--- src/rtl/cmos_pixel_pack.sv ---
// CMOS byte-stream packer: discards a settling period of frames after reset, then packs
// byte pairs into RGB565 words with frame/line markers and a sticky line-format error.
module cmos_pixel_pack #(
    parameter int SKIP_FRAMES = 10,
    parameter int H_PIXELS    = 1280
) (
    input  logic        sck,
    input  logic        rst_n,
    input  logic        cmos_href_delay,
    input  logic        cmos_vsync_delay,
    input  logic [7:0]  cmos_data_delay,
    output logic        pixel_valid,
    output logic [15:0] pixel_data,
    output logic        frame_start,
    output logic        line_end,
    output logic        frame_ready,
    output logic [11:0] line_cnt,
    output logic        line_err
);

    localparam int              SKIP_W    = (SKIP_FRAMES > 0) ? $clog2(SKIP_FRAMES + 1) : 1;
    localparam logic [SKIP_W-1:0] SKIP_LAST = SKIP_W'(SKIP_FRAMES);
    localparam logic [SKIP_W-1:0] SKIP_ONE  = SKIP_W'(1);
    localparam logic [11:0]     H_PIX     = 12'(H_PIXELS);

    typedef enum logic {
        S_SKIP   = 1'b0,
        S_ACTIVE = 1'b1
    } state_t;

    state_t              r_state;
    state_t              w_state_nxt;
    logic [SKIP_W-1:0]   r_skip_cnt;

    logic                r_vsync_d;
    logic                r_href_d;
    logic                r_phase;
    logic                r_drop_line;
    logic                r_first_pix;
    logic [7:0]          r_hi;
    logic [11:0]         r_pix_cnt;

    logic                r_pixel_valid_p1;
    logic [15:0]         r_pixel_data_p1;
    logic                r_frame_start_p1;
    logic                r_line_end_p1;
    logic [11:0]         r_line_cnt_p1;
    logic                r_line_err_p1;

    logic                w_vs_rise;
    logic                w_hr_fall;
    logic                w_active;
    logic                w_enter;
    logic                w_accept;
    logic                w_pix_emit;
    logic                w_line_done;
    logic                w_frame_edge;
    logic                w_frame_ready;

    function automatic logic [11:0] sat_inc12(input logic [11:0] v);
        return (v == 12'hFFF) ? v : v + 12'd1;
    endfunction

    assign w_vs_rise   = cmos_vsync_delay & ~r_vsync_d;
    assign w_hr_fall   = ~cmos_href_delay & r_href_d;
    assign w_active    = (r_state == S_ACTIVE);
    assign w_enter     = (r_state == S_SKIP) && w_vs_rise && (r_skip_cnt == SKIP_LAST);
    // A line already under way when vsync rises is never resumed, so no partial line leaks in.
    assign w_accept    = w_active && cmos_href_delay && !cmos_vsync_delay && !r_drop_line;
    assign w_pix_emit  = w_accept && r_phase;
    assign w_line_done = w_active && w_hr_fall && !r_drop_line;
    assign w_frame_edge = w_vs_rise && (w_active || w_enter);

    // Stage 0: input edge detect
    always_ff @(posedge sck or negedge rst_n) begin
        if (!rst_n) begin
            r_vsync_d <= 1'b0;
            r_href_d  <= 1'b0;
        end else begin
            r_vsync_d <= cmos_vsync_delay;
            r_href_d  <= cmos_href_delay;
        end
    end

    always_ff @(posedge sck or negedge rst_n) begin
        if (!rst_n) begin
            r_state <= S_SKIP;
        end else begin
            r_state <= w_state_nxt;
        end
    end

    always_comb begin
        w_state_nxt = r_state;
        case (r_state)
            S_SKIP:   if (w_enter) w_state_nxt = S_ACTIVE;
            S_ACTIVE: w_state_nxt = S_ACTIVE;
            default:  w_state_nxt = S_SKIP;
        endcase
    end

    always_comb begin
        w_frame_ready = 1'b0;
        if (r_state == S_ACTIVE) w_frame_ready = 1'b1;
    end

    always_ff @(posedge sck or negedge rst_n) begin
        if (!rst_n) begin
            r_skip_cnt <= '0;
        end else if ((r_state == S_SKIP) && w_vs_rise && !w_enter) begin
            r_skip_cnt <= r_skip_cnt + SKIP_ONE;
        end
    end

    // Stage 0: byte phase, high-byte latch and per-line bookkeeping
    always_ff @(posedge sck or negedge rst_n) begin
        if (!rst_n) begin
            r_phase     <= 1'b0;
            r_hi        <= 8'd0;
            r_drop_line <= 1'b0;
            r_first_pix <= 1'b0;
            r_pix_cnt   <= 12'd0;
        end else begin
            if (!cmos_href_delay || cmos_vsync_delay) begin
                r_phase <= 1'b0;
            end else if (w_accept) begin
                r_phase <= ~r_phase;
            end

            if (w_accept && !r_phase) begin
                r_hi <= cmos_data_delay;
            end

            if (!cmos_href_delay) begin
                r_drop_line <= 1'b0;
            end else if (cmos_vsync_delay) begin
                r_drop_line <= 1'b1;
            end

            if (w_frame_edge) begin
                r_first_pix <= 1'b1;
            end else if (w_pix_emit) begin
                r_first_pix <= 1'b0;
            end

            if (w_hr_fall || (w_active && w_vs_rise)) begin
                r_pix_cnt <= 12'd0;
            end else if (w_pix_emit) begin
                r_pix_cnt <= sat_inc12(r_pix_cnt);
            end
        end
    end

    // Stage 1: registered pixel strobe and line/frame markers
    always_ff @(posedge sck or negedge rst_n) begin
        if (!rst_n) begin
            r_pixel_valid_p1 <= 1'b0;
            r_pixel_data_p1  <= 16'd0;
            r_frame_start_p1 <= 1'b0;
            r_line_end_p1    <= 1'b0;
            r_line_cnt_p1    <= 12'd0;
            r_line_err_p1    <= 1'b0;
        end else begin
            r_pixel_valid_p1 <= w_pix_emit;
            r_frame_start_p1 <= w_pix_emit && r_first_pix;
            if (w_pix_emit) begin
                r_pixel_data_p1 <= {r_hi, cmos_data_delay};
            end

            r_line_end_p1 <= w_line_done;
            // A line closing on the same edge as vsync still reports, but the new frame counts from 0.
            if (w_active && w_vs_rise) begin
                r_line_cnt_p1 <= 12'd0;
            end else if (w_line_done) begin
                r_line_cnt_p1 <= r_line_cnt_p1 + 12'd1;
            end

            if (w_line_done && (r_phase || (r_pix_cnt != H_PIX))) begin
                r_line_err_p1 <= 1'b1;
            end
        end
    end

    assign pixel_valid = r_pixel_valid_p1;
    assign pixel_data  = r_pixel_data_p1;
    assign frame_start = r_frame_start_p1;
    assign line_end    = r_line_end_p1;
    assign frame_ready = w_frame_ready;
    assign line_cnt    = r_line_cnt_p1;
    assign line_err    = r_line_err_p1;

endmodule

--- config.mk ---
export PLATFORM = ihp-sg13g2
export DESIGN_NAME = cmos_pixel_pack
export DESIGN_NICKNAME = d
export VERILOG_FILES = /design/src/rtl/cmos_pixel_pack.sv
export SDC_FILE = /design/constraint.sdc
export NUM_CORES = 1
export LEC_CHECK = 0
export ABC_AREA = 1
export BUFFER_PORTS_ARGS = -buffer_cell sg13g2_buf_2
export CAP_MARGIN = 30
export CORE_ASPECT_RATIO = 2
export CORE_MARGIN = 20
export CORE_UTILIZATION = 60
export DETAILED_ROUTE_END_ITERATION = 12
export PLACE_DENSITY = 0.92
export SETUP_SLACK_MARGIN = 0.05
export SLEW_MARGIN = 5
export SYNTH_ARGS = -nofsm -noshare
export SYNTH_HDL_FRONTEND = slang
export SYNTH_SLANG_ARGS = --single-unit
--- constraint.sdc ---
create_clock -name sck -period 2.7 [get_ports sck]
set_input_delay 0.54 -clock sck [delete_from_list [all_inputs] [get_ports sck]]
set_output_delay 0.54 -clock sck [all_outputs]
set_load 0.01 [all_outputs]
--- ihp-sg13g2_excerpts/config.mk ---
# Some lines of ihp-sg13g2/config.mk
# A value set with ?= is a default, which the design's own settings replace.
export DONT_USE_CELLS += \
sg13g2_lgcp_1 \
sg13g2_sighold \
sg13g2_slgcp_1 \
sg13g2_dfrbp_2
export CORE_MARGIN ?= 17.5
export PLACE_DENSITY ?= 0.65
export MIN_ROUTING_LAYER    ?= Metal2
export MAX_ROUTING_LAYER    ?= Metal5
--- ihp-sg13g2_excerpts/tech.lef ---
# Some lines of ihp-sg13g2/lef/sg13g2_tech.lef
LAYER Metal2
  TYPE ROUTING ;
  DIRECTION VERTICAL ;
  PITCH 0.48 ;
  WIDTH 0.20 ;
END Metal2
LAYER Metal3
  TYPE ROUTING ;
  DIRECTION HORIZONTAL ;
  PITCH 0.42 ;
  WIDTH 0.20 ;
END Metal3
LAYER Metal4
  TYPE ROUTING ;
  DIRECTION VERTICAL ;
  PITCH 0.48 ;
  WIDTH 0.20 ;
END Metal4
LAYER Metal5
  TYPE ROUTING ;
  DIRECTION HORIZONTAL ;
  PITCH 0.42 ;
  WIDTH 0.20 ;
END Metal5
# Some lines of ihp-sg13g2/lef/sg13g2_stdcell.lef
SITE CoreSite
  CLASS CORE ;
  SIZE 0.48 BY 3.78 ;
END CoreSite
--- ihp-sg13g2_excerpts/setRC.tcl ---
# Some lines of ihp-sg13g2/setRC.tcl
# kohm/um and pF/um, for estimates until the routed wires are extracted.
set_layer_rc -layer Metal2 -resistance 2.53519E-03 -capacitance 1.69121E-04
set_layer_rc -layer Metal3 -resistance 1.54329E-03 -capacitance 1.82832E-04
set_layer_rc -layer Metal4 -resistance 6.31424E-04 -capacitance 1.66454E-04
set_layer_rc -layer Metal5 -resistance 6.84051E-04 -capacitance 8.57431E-05
set_wire_rc -signal -resistance 2.07259E-03 -capacitance 1.73072E-04
set_wire_rc -clock -resistance 2.48603E-03 -capacitance 1.44812E-04
--- ihp-sg13g2_excerpts/cells.lib ---
/* Parts of the Liberty data used for synthesis and timing (excerpt, values as in the source).
   Cells: for some kinds of gate, the type with the most total area after synthesis (run 1). It also
   covers part of the worst setup path after layout (run 1). Delay tables are given for some arcs of
   that path, cut to the rows and columns near its slews and loads. Other cells, attributes and
   tables are omitted. */
/* ihp-sg13g2/lib/sg13g2_stdcell_typ_1p20V_25C.lib */
library (sg13g2_stdcell_typ_1p20V_25C) {
  delay_model : table_lookup;
  capacitive_load_unit (1,pf);
  leakage_power_unit : "1pW";
  time_unit : "1ns";
  voltage_unit : "1V";
  nom_temperature : 25;
  nom_voltage : 1.2;
  operating_conditions (sg13g2_stdcell_typ_1p20V_25C) {
    process : 1;
    temperature : 25;
    voltage : 1.2;
  }
  lu_table_template (TIMING_DELAY_7x7ds1) {
    variable_1 : input_net_transition;
    variable_2 : total_output_net_capacitance;
  }
  cell (sg13g2_buf_1) {
    area : 7.2576;
    pin (X) {
      direction : "output";
      function : "A";
      timing () {
        related_pin : "A";
        timing_sense : positive_unate;
        timing_type : combinational;
        cell_rise (TIMING_DELAY_7x7ds1) {
          index_1 ("0.0186, 0.0966, 0.174, 0.3294");
          index_2 ("0.0234, 0.039");
          values ( \
            "0.115315, 0.158891", \
            "0.149228, 0.192875", \
            "0.170779, 0.214343", \
            "0.202704, 0.246186" \
          );
        }
      }
    }
    pin (A) {
      direction : "input";
      capacitance : 0.00226339;
    }
  }
  cell (sg13g2_dfrbpq_1) {
    area : 48.9888;
    cell_leakage_power : 510.516;
    pin (Q) {
      direction : "output";
      function : "IQ";
      timing () {
        related_pin : "CLK";
        timing_sense : non_unate;
        timing_type : rising_edge;
        cell_rise (TIMING_DELAY_7x7ds1) {
          index_1 ("0.0186, 0.0966");
          index_2 ("0.001, 0.0234");
          values ( \
            "0.156312, 0.221556", \
            "0.193883, 0.259702" \
          );
        }
      }
    }
    pin (CLK) {
      direction : "input";
      capacitance : 0.00276968;
    }
    pin (D) {
      direction : "input";
      capacitance : 0.00141962;
    }
    pin (RESET_B) {
      direction : "input";
      capacitance : 0.00508666;
    }
    ff (IQ,IQN) {
      clear : "RESET_B'";
      clocked_on : "CLK";
      next_state : "D";
    }
  }
  cell (sg13g2_inv_2) {
    area : 7.2576;
    pin (Y) {
      direction : "output";
      function : "!(A)";
      timing () {
        related_pin : "A";
        timing_sense : negative_unate;
        timing_type : combinational;
        cell_fall (TIMING_DELAY_7x7ds1) {
          index_1 ("0.0966, 0.174");
          index_2 ("0.001, 0.0468, 0.078");
          values ( \
            "0.0342181, 0.117249, 0.15504", \
            "0.0429622, 0.15119, 0.195612" \
          );
        }
      }
    }
    pin (A) {
      direction : "input";
      capacitance : 0.00567488;
    }
  }
  cell (sg13g2_nand2_1) {
    area : 7.2576;
    cell_leakage_power : 81.2456;
    pin (Y) {
      direction : "output";
      function : "!(A*B)";
      timing () {
        related_pin : "A";
        timing_sense : negative_unate;
        timing_type : combinational;
        cell_rise (TIMING_DELAY_7x7ds1) {
          index_1 ("0.0186, 0.0966");
          index_2 ("0.001, 0.0234");
          values ( \
            "0.022718, 0.0868603", \
            "0.0437056, 0.129513" \
          );
        }
      }
    }
    pin (A) {
      direction : "input";
      capacitance : 0.00288593;
    }
    pin (B) {
      direction : "input";
      capacitance : 0.00297812;
    }
  }
  cell (sg13g2_nor2_1) {
    area : 7.2576;
    cell_leakage_power : 82.9235;
    pin (Y) {
      direction : "output";
      function : "!(A+B)";
    }
    pin (A) {
      direction : "input";
      capacitance : 0.00304068;
    }
    pin (B) {
      direction : "input";
      capacitance : 0.00291906;
    }
  }
  cell (sg13g2_nor3_2) {
    area : 16.3296;
    pin (Y) {
      direction : "output";
      function : "!(A+B+C)";
      timing () {
        related_pin : "C";
        timing_sense : negative_unate;
        timing_type : combinational;
        cell_rise (TIMING_DELAY_7x7ds1) {
          index_1 ("0.0186, 0.0966, 0.174, 0.3294");
          index_2 ("0.001, 0.0468");
          values ( \
            "0.0462979, 0.253526", \
            "0.0695274, 0.282839", \
            "0.0837911, 0.313448", \
            "0.103388, 0.372808" \
          );
        }
      }
    }
    pin (A) {
      direction : "input";
      capacitance : 0.00575969;
    }
    pin (B) {
      direction : "input";
      capacitance : 0.0057518;
    }
    pin (C) {
      direction : "input";
      capacitance : 0.00557185;
    }
  }
}
* Yosys cells after proc, flatten, opt, wreduce, memory -nomap -nowiden
Cells that the tools add are included.
Widths: inputs -> output; s select.
** Cells by class
- Add/subtract/negate cells :: 3
- Equality and inequality tests :: 5
- Multiplexer cells :: 14
- Bitwise logic cells :: 6
- Reduce and logical (&&, ||, !) cells :: 28
** Operators with widths (count)
- $mux 12 :: 5
- $add 12x1->12 const B :: 2
- $logic_and 1x1->1 :: 14
- $eq 12x12->1 const B :: 1
- $ne 12x11->1 const B :: 1
- $mux 1 :: 8
- $reduce_bool 2->1 :: 4
- $logic_not 1->1 :: 5
- $add 4x1->4 const B :: 1
- $eq 4x4->1 const B :: 1
- $logic_or 1x1->1 :: 4
- $not 1->1 :: 4
- $and 1x1->1 :: 2
- $ne 2x1->1 const B :: 1
- $ne 2x2->1 const B :: 1
- $pmux 1 s2 :: 1
- $reduce_and 2->1 :: 1
** Word-level totals
- Register bits after elaboration :: 62
- Input port bits :: 12

* Logic depth before layout (Yosys ltp)
Gate-level depths: netlist (run 1).
- Word-level depth :: 7
- Mapped depth :: 11
- Depth with buffers taken out :: 11

* Least setup slack after synthesis (run 1)
No wires, ideal clock.
- Kind :: input port to flip-flop
- Start point :: input port cmos_href_delay
- End point :: register r_line_cnt_p1[11], in the netlist line_cnt[11]
- Library setup time :: 0.120 ns
- Arrival time :: 1.385 ns
- Required time :: 2.580 ns
- Slack :: 1.195 ns
- Stages on the path :: 8
- Buffers on the path :: 0
- Cells stage by stage :: inv_1 nand3_1 nor4_1 nand3_1 nor2b_1 and2_1 nor2_1 nor2_1
** On the way
- Cells in the longest elaborated chain, start to end :: 5
** Ends and longest elaborated chain
- start, declared :: RTL line 9 : input logic cmos_href_delay,
- $not 1->1 :: RTL line 65 : assign w_hr_fall = ~cmos_href_delay & r_href_d;
- $and 1x1->1 :: RTL line 65
- $logic_and 1x1->1 (2 in series) :: RTL line 71 : assign w_line_done = w_active && w_hr_fall && !r_drop_line;
- $reduce_bool 2->1 (no source line)
- end signal, assigned :: RTL line 175 : r_line_cnt_p1 <= r_line_cnt_p1 + 12'd1;
- end, declared :: RTL line 47 : logic [11:0] r_line_cnt_p1;
Every way passes these cells.
A chain may end at the register's enable or synchronous reset.

* Worst setup path after layout (run 1)
- Start point :: register r_pix_cnt[0]
- End point :: register r_pix_cnt[6]
** On the way
- Cells in the longest elaborated chain, start to end :: 4
- Elaborated cells between the ends (all ways) :: 7
- Those cells by class :: add/sub: 1; eq/ne: 2; mux: 3; reduce/logical: 1
** Ends and longest elaborated chain
- start, declared :: RTL line 41 : logic [11:0] r_pix_cnt;
- start signal, assigned :: RTL line 149 : r_pix_cnt <= sat_inc12(r_pix_cnt);
- $add 12x1->12 :: RTL line 61 : return (v == 12'hFFF) ? v : v + 12'd1;
- $mux 12 :: RTL line 61
- $mux 12 :: RTL line 148 : end else if (w_pix_emit) begin
- $mux 12 :: RTL line 146 : if (w_hr_fall || (w_active && w_vs_rise)) begin
Parallel ways exist; a longest one is shown, timed or not. The select of a mux whose other input is x is not followed.

* Cells and area after synthesis (run 1), for the excerpt's cell types
** Cells by type
- dfrbpq_1 :: count 62, area 3037.3 um^2
- nand2_1 :: count 39, area 283.0 um^2
- nor2_1 :: count 32, area 232.2 um^2
- buf_1 :: count 7, area 50.8 um^2
- nor3_2 :: count 2, area 32.7 um^2
- inv_2 :: count 1, area 7.3 um^2
- other types (20) :: count 136, area 1284.6 um^2
- total :: count 279, area 4927.9 um^2

* Cell delays on the worst setup path of the routed design (run 1)
With extracted wires. A load is pins plus wire; the timer also models wire resistance, so a delay can differ from the table's value at that load.
** Launch
- Kind :: flip-flop to flip-flop
- Launch clock arrival :: 0.3230 ns
** Arcs
- dfrbpq_1 :: timing arc CLK to Q, edges rise to rise, wire delay to the input 0.0000 ns, input transition 0.0300 ns, fanout 3, load 0.0170 pF, arc delay 0.2082 ns, output arrival 0.5312 ns
- nand2_2 :: timing arc B to Y, edges rise to fall, wire delay to the input 0.0002 ns, input transition 0.0768 ns, fanout 4, load 0.0268 pF, arc delay 0.1128 ns, output arrival 0.6443 ns
- nor3_2 :: timing arc C to Y, edges fall to rise, wire delay to the input 0.0005 ns, input transition 0.0960 ns, fanout 4, load 0.0190 pF, arc delay 0.1529 ns, output arrival 0.7977 ns
- nand4_1 :: timing arc A to Y, edges rise to fall, wire delay to the input 0.0001 ns, input transition 0.1552 ns, fanout 3, load 0.0160 pF, arc delay 0.2296 ns, output arrival 1.0274 ns
- nor3_2 :: timing arc C to Y, edges fall to rise, wire delay to the input 0.0001 ns, input transition 0.2190 ns, fanout 5, load 0.0228 pF, arc delay 0.2041 ns, output arrival 1.2316 ns
- nand4_1 :: timing arc A to Y, edges rise to fall, wire delay to the input 0.0005 ns, input transition 0.1935 ns, fanout 3, load 0.0131 pF, arc delay 0.2157 ns, output arrival 1.4477 ns
- nand2_2 :: timing arc A to Y, edges fall to rise, wire delay to the input 0.0001 ns, input transition 0.1914 ns, fanout 7, load 0.0312 pF, arc delay 0.1275 ns, output arrival 1.5753 ns
- buf_1 :: timing arc A to X, edges rise to rise, wire delay to the input 0.0008 ns, input transition 0.1064 ns, fanout 6, load 0.0264 pF, arc delay 0.1603 ns, output arrival 1.7363 ns
- inv_2 :: timing arc A to Y, edges rise to fall, wire delay to the input 0.0001 ns, input transition 0.1138 ns, fanout 7, load 0.0371 pF, arc delay 0.1058 ns, output arrival 1.8422 ns
- nand2_1 :: timing arc A to Y, edges fall to rise, wire delay to the input 0.0003 ns, input transition 0.0854 ns, fanout 1, load 0.0038 pF, arc delay 0.0510 ns, output arrival 1.8934 ns
- nand2_1 :: timing arc B to Y, edges rise to fall, wire delay to the input 0.0000 ns, input transition 0.0385 ns, fanout 1, load 0.0041 pF, arc delay 0.0548 ns, output arrival 1.9482 ns
** At the end point
- Arrival time :: 1.9482 ns
- Required time :: 2.9068 ns
- Slack :: 0.9586 ns

==> results.txt, run 1 <==
The total via count in the routed design came out at ~2,100. The floorplan step set the die height to approximately 170 µm. In this run the remaining antenna-violating nets after routing total 0. The flow ran to the end, but the final reports show violations. The residual overflow from global routing came out at 0. The type of the worst setup path is reg2reg. The maximum clock skew at final layout is 0.003718 ns. After synthesis the cells add up to 4928 µm². In the final design database the tool counted 364 nets. The final core utilization is 0.7257. The clock share of power is 0.302. The final reports fail on fanout limit. The sequential power share came out at 0.619.

The post-CTS setup-driven buffer insertion count is 0. Of the total power, the share spent switching nets is 0.1646. The worst-margin pin slew came out at approximately 0.4 ns.

TritonCTS built the clock tree. The relative max-transition margin is 0.8369. The max-fanout violation count came out at 1.

The average routed wire per standard cell came out at ~24 µm. The clock-pin slew on the worst setup and hold paths came out at roughly 0.03 ns. Setup repair after global routing left no endpoint under its margin. The worst setup path is launched from a register. The net count after synthesis came out at between 200 and 300. The post-route fraction of the period consumed by the critical path came out at 0.6450. The number of gates given a new drive strength after cts came out at 0.

The worst path required time is between 2 and 3 ns. The number of warning messages in the yosys log came out at 1. Leaving out fill and tap cells, the most frequent cells in the layout are dfrbpq_1, buf_2, nand2_1. The max capacitance violation total is 0. During tapcell insertion the tool placed 0 well taps. The number of global-route vias before repair is between 2,000 and 2,500.

The tree is rooted in a buf_4. The CTS buffer count is 17. The register-to-register setup slack came out at around 0.96 ns. During I/O placement, the number of pins put on the boundary was 45. The total net switching power is 375.3 µW. Clock latency on the worst-skew pair, taken at its later pin, is 0.33 ns. Tracing the worst setup path back leads to its startpoint at r_pix_cnt[0]$_DFFE_PN0P_. The final setup TNS is 0 ns. The number of iterations in the first detailed-routing pass is 4.

The number of max-slew violations in the final report came to 0. The floorplan step defined a die boundary enclosing between 15,000 and 20,000 µm². The worst setup path is captured at a register. Derived from the worst setup path, the maximum achievable clock frequency is between 0.5 and 0.6 GHz.

The pin count of the biggest net entering global routing is 17. The initial antenna violation count came out at 0. The tightest min-delay check is of the reg2reg type. The share of total power dissipated in combinational logic is 0.079. The worst register-to-register path begins at r_pix_cnt[0]$_DFFE_PN0P_. The first-pass GRT wire length came out at around 13,000 µm. The relative area change from synthesis to final layout is 17.27%. The share of cells above drive strength 1 came out at 0.1903. Wires add up to 8315 µm. At the end of routability-driven placement, the weighted congestion stood at around 0.50.

After detailed routing, the number of remaining DRC violations is 0. The highest net fanout along the worst path came out at 7. The initial standard-cell utilization of the core is 0.6188. The number of synthesized register bits is just over 60. The hold buffer count at cts came out at 0. The smallest clock period supported by the final layout is computed as 1.741 ns.

The signal arrival time at the worst endpoint is about 2.0 ns. In the global route stage, overall resource usage came out at 0.07259. The quantity of I/O buffers inserted on ports is 44. The detailed router's first-iteration violation count came out at 152. The number of diodes added for antenna fixing came out at 0. The setup-violating endpoint count in the final report came out at 0. The most common cell after layout, fill and taps aside is dfrbpq_1. In this run the deepest clock path goes through 2 buffers. The die width is about 100 µm. The HPWL after detailed placement is 6505 µm.

The internal power component is 1905 µW. The via count normalized by instance count came out at just under 6. The hold violation count in the final report came out at 0. The number of standard-cell rows in the floorplan came out at 33.

The area of the core is roughly 8000 µm². The H-tree generated during clock tree synthesis spans 4 levels. The clock sink count came out at a little over 60.

The highest ir drop seen on vdd came out at about 3.2 mV. Each instance of the synthesized netlist takes up on average roughly 18 µm². The sequential fraction of the synthesis area is 0.6163. The power per standard cell area came out at about 400 nW/µm². The distinct cell type count after synthesis is 26. The leakage power of the design came out at between 0.15 and 0.2 µW. In the synthesized netlist, the number of instances is about 280. The worst hold path begins at r_skip_cnt[3]$_DFFE_PN0P_.
cells in the mapped netlist, drive strengths merged:
master  number  share of area
nand3       18          0.033
nand3b       1         0.0026
and3         1         0.0026
mux2         8          0.029
nand2       41          0.062
and2         2         0.0037
xnor2        4          0.012
nand4        5          0.011
a21o         1         0.0026
nor4         3         0.0066
nor2b        9          0.017
dfrbpq      62           0.62
a21oi       14          0.027
xor2         2         0.0059
nor3        19          0.038
nand2b       5         0.0092
o21ai       12          0.022
nor2        32          0.047
buf          9          0.018
inv         31          0.035
through the flow:
stage                     power, µW  std cells  setup slack [ns]  hold WS (ns)  area [µm²]
after floorplan                1494        279             1.195        0.2597        4928
after global placement         1595        333            0.9367        0.2717        5376
after detailed placement       1605        333            0.9052        0.2816        5376
after CTS                      2298        352            0.9742        0.2900        5779
after global routing           2359        352            0.7976        0.2838        5779
final                          2280        352            0.9586        0.2874        5779
cell families after synthesis:
kind of cell | Yosys count | synth area share
simple gates | 136 | 0.2323
flops | 62 | 0.6163
buf+inv | 40 | 0.05265
compound gates | 27 | 0.05155
mux | 8 | 0.02946
xor+xnor | 6 | 0.01767
path summary, 6_finish.rpt:
kind	to	cells past startpoint
worst max-delay path	r_pix_cnt[6]$_DFFE_PN0P_	10
worst min-delay path	r_skip_cnt[3]$_DFFE_PN0P_	1
worst max register to register	r_pix_cnt[6]$_DFFE_PN0P_	10
worst min register to register	r_skip_cnt[3]$_DFFE_PN0P_	1
max in group asynchronous	pixel_data[7]$_DFFE_PN0P_	4
min in group asynchronous	line_cnt[5]$_DFFE_PN0P_	1
metal layers:
metal | track usage | routed length [µm] | up-vias
Metal5 | 0 | 0 | -
Metal4 | 0.001950 | 443 | 0
Metal3 | 0.08474 | 2835 | 66
Metal2 | 0.2223 | 5037 | 927
Metal1 | - | - | 1105
power groups by stage:
stage	registers, µW	logic, µW	clock network (µW)
after floorplan	1430	64.9	0
after global placement	1420	175	0
after detailed placement	1420	182	0
after CTS	1410	184	703
after global routing	1420	200	741
final	1410	179	690
cell type report:
type | count | area (µm²)
clock buffer | 17 | 391.9
sequential | 62 | 3037
clock inverter | 2 | 10.89
timing repair buffer | 63 | 537.1
multi-input combinational | 177 | 1631
fill | 345 | 2185
inverter | 31 | 170.6
critical path, stage by stage, from the launching register on:
cell,delay [ns]
dfrbpq_1,0.21
nand2_2,0.11
nor3_2,0.15
nand4_1,0.23
nor3_2,0.20
nand4_1,0.22
nand2_2,0.13
buf_1,0.16
inv_2,0.11
nand2_1,0.05
nand2_1,0.05
state kept, by name, indices dropped and copies added (netlist names):
name / cells
pixel_data: 16
line_cnt: 12
r_pix_cnt: 12
r_hi: 8
r_skip_cnt: 4
frame_start: 1
line_end: 1
line_err: 1
pixel_valid: 1
r_drop_line: 1
r_first_pix: 1
r_href_d: 1
r_phase: 1
r_state: 1
r_vsync_d: 1
No activity file was read; power rests on OpenSTA's default activity.
==> run 2, diff against run 1 <==
--- a/config.mk
+++ b/config.mk
@@ -10,9 +10,9 @@
 export CAP_MARGIN = 30
 export CORE_ASPECT_RATIO = 2
 export CORE_MARGIN = 20
-export CORE_UTILIZATION = 60
+export CORE_UTILIZATION = 56
 export DETAILED_ROUTE_END_ITERATION = 12
-export PLACE_DENSITY = 0.92
+export PLACE_DENSITY = 0.86
 export SETUP_SLACK_MARGIN = 0.05
 export SLEW_MARGIN = 5
 export SYNTH_ARGS = -nofsm -noshare
==> constraint.sdc (replaced) <==
create_clock -name sck -period 1.8 [get_ports sck]
set_input_delay 0.36 -clock sck [delete_from_list [all_inputs] [get_ports sck]]
set_output_delay 0.36 -clock sck [all_outputs]
set_load 0.01 [all_outputs]
==> run 2 against run 1 <==
The run still ends with fanout limit unresolved. Sequential power is 50% higher. Hold slack got worse by 0.16 ns. Largest power group unchanged. Design area grew 1.1%. Wire length rose by 1.8%. Largest cell class unchanged.
==> results.txt, run 2 (synthesis results as in run 1) <==
Setup slack on the worst reg-to-reg path comes out at roughly 0.23 ns. The final reports fail on fanout limit. The max-fanout violation count came out at 1. The total net switching power is 573.3 µW.

The number of flip-flops in the largest register is 16. The H-tree depth came out at 4. The via count normalized by instance count is between 5 and 6. The die is roughly 110 µm wide. The run finished, with violations left. The first routing iteration left around 110 violations. The area of placed instances came out at 5438 µm². The tool flagged a number of max-cap violations equal to 0. The weighted congestion at the end of routability-driven global placement is between 0.4 and 0.5. The initial standard-cell utilization of the core came out at 0.5831. For the worst setup path, the data required time is 2.00 ns. The number of gates given a new drive strength after cts is 0. The worst setup path is of the reg2reg kind. In the layout the commonest cells are dfrbpq_1, buf_2, nand2_1. The relative max-transition margin is 0.8760. In the finished design, the share of the clock period the worst path needs comes to 0.8711.

The initial antenna violation count is 0. In this run the standard cell core region covers between 8000 and 9000 µm². The final routed wirelength across all metal layers came out at 8464 µm. Leaving out fill and tap cells, the most frequent cell in the layout is dfrbpq_1. TritonCTS built the clock tree. 0 antenna diodes ended up in the layout. The worst register-to-register path ends at line_cnt[11]$_DFFE_PN0P_. Setup repair after global routing left no endpoint under its margin. The finished cells cover approximately 5800 µm². Entering global routing, the biggest net connects 17 pins.

For this run, the detailed router's first-pass iteration total came to 4. The highest ir drop seen on vdd is approximately 17 mV. For this design, the sink count on the clock tree is a little over 60. In the routed design, unresolved DRC markers number 0.

STA puts the critical path data arrival time at around 1.8 ns. Derived from the worst setup path, the maximum achievable clock frequency is 0.6378 GHz. The hold violation count in the final report is 0. The fill cell instance count of the final layout is a little under 400. After floorplanning, the core was divided into 34 placement rows. In this run the clock root is driven by a buf_4. In this run the worst hold path is classified as in2reg. Clock-pin slew was measured on the worst setup and hold paths at ~0.030 ns. The number of global-route vias before repair came out at roughly 2,100. The most critical setup path has its endpoint at line_cnt[11]$_DFFE_PN0P_.

STA classifies the critical path endpoint as a register. The hold buffer count at cts came out at 0. The internal power component is ~2900 µW. The quantity of I/O buffers inserted on ports is 44.

The worst-case setup margin in the final layout came out at between 0.2 and 0.25 ns. The average routed wire per standard cell is roughly 24 µm. The number of buffers on the longest clock path came out at 2.

The depth of the most critical reg-to-reg path came out at 9. The total via count in the routed design is around 2,200. Summed over all failing endpoints, the final setup total negative slack is 0 ns. The share of cells above drive strength 1 is 0.1917.

The power per standard cell area came out at 587.7 nW/µm². Of the total power, the share spent switching nets is 0.1670. Registers take around 3000 µm². The relative area change from synthesis to final layout came out at 18.52%. The number of max-slew violations in the final report was 0.

The setup-violating endpoint count in the final report is 0. The reg-to-reg startpoint is r_state$_DFF_PN0_. The tapcell count came out at 0. Prior to clock tree synthesis, the placed netlist has a worst setup slack of 0.1930 ns. In this run the worst path has a maximum fanout of 5. The I/O pin total came out at 45. STA classifies the critical path startpoint as a register.

The die footprint is roughly 18,000 µm². The share of total power dissipated in combinational logic is 0.078. The CTS buffer count came out at 17. The worst-margin pin slew came out at roughly 0.31 ns.

The maximum clock skew at final layout came out at about 0.0022 ns. Power comes to about 3400 µW. The die is around 170 µm tall.

The first global-routing pass estimated between 10,000 and 15,000 µm of wire. The detail route stage leaves a number of antenna-violating nets equal to 0. The worst-skew pair later-pin latency is 0.32 ns. The total global-route track usage came out at 0.06920. The final critical-path required period is 1.568 ns. The HPWL reported at the end of detailed placement came out at ~6500 µm.

The area occupied by multi-input gates is ~1600 µm². Global routing finished with a remaining overflow of 0. For this run, the post-layout net count is 372.

The sequential power share is 0.617. The leakage power of the design came out at between 0.15 and 0.2 µW. Of the total power, the clock network draws 0.304. The most critical setup path has its startpoint at r_state$_DFF_PN0_.

The post-CTS setup-driven buffer insertion count is 0.
-- run 2: cell count changes in the layout (fill, tap and decap cells not counted), sizes merged --
| cell | delta |
|---|---|
| buf | +8 |
-- run 2: layer usage --
layer	share of wire	GRT usage	wire length (µm)
Metal5	0	0	0
Metal2	0.61	0.2091	5136
Metal4	0.040	0	337
Metal3	0.35	0.08403	2990
-- run 2: area by class of cell --
cell class,instances,share of cell area
inverters,31,0.02920
repair buffers,71,0.1025
clock buffers,17,0.06710
clock inverters,2,0.001864
flip-flops and latches,62,0.5200
multi-input cells,177,0.2793
-- run 2: how the worst min path moves through the flow --
stage / startpoint / to / slack [ns] / cells past startpoint
4_1_cts: cmos_href_delay / r_href_d$_DFF_PN0_ / 0.12 / 1
3_5_place_dp: r_first_pix$_DFFE_PN0P_ / frame_start$_DFF_PN0_ / 0.27 / 1
3_3_place_gp: r_first_pix$_DFFE_PN0P_ / frame_start$_DFF_PN0_ / 0.26 / 1
5_1_grt: cmos_href_delay / r_href_d$_DFF_PN0_ / 0.10 / 1
2_1_floorplan: r_first_pix$_DFFE_PN0P_ / frame_start$_DFF_PN0_ / 0.26 / 1
6_report: cmos_href_delay / r_href_d$_DFF_PN0_ / 0.13 / 1
-- run 2: worst max-delay path, cell delays in order (launching register included) --
cell,delay [ns]
dfrbpq_1,0.19
inv_1,0.07
nor2_1,0.15
nand3_1,0.23
nor4_1,0.32
nand3_1,0.14
nor2b_1,0.13
and2_1,0.13
nor2_1,0.04
nor2_1,0.06
-- run 2: power groups by stage --
stage                     logic, µW  registers (µW)  clock network, µW
after detailed placement        275            2130                  0
after CTS                       273            2120               1060
final                           269            2120               1040
after global placement          263            2130                  0
after global routing            295            2130               1120
after floorplan                97.4            2140                  0
-- run 2: per-stage QoR --
stage               hold slack, ns  instances    util
floorplan                   0.2597        279       -
global placement            0.2644        341  0.6434
detailed placement          0.2686        341  0.6434
CTS                         0.1209        360  0.6911
global route                0.1027        360  0.6911
finish                      0.1318        360  0.6911
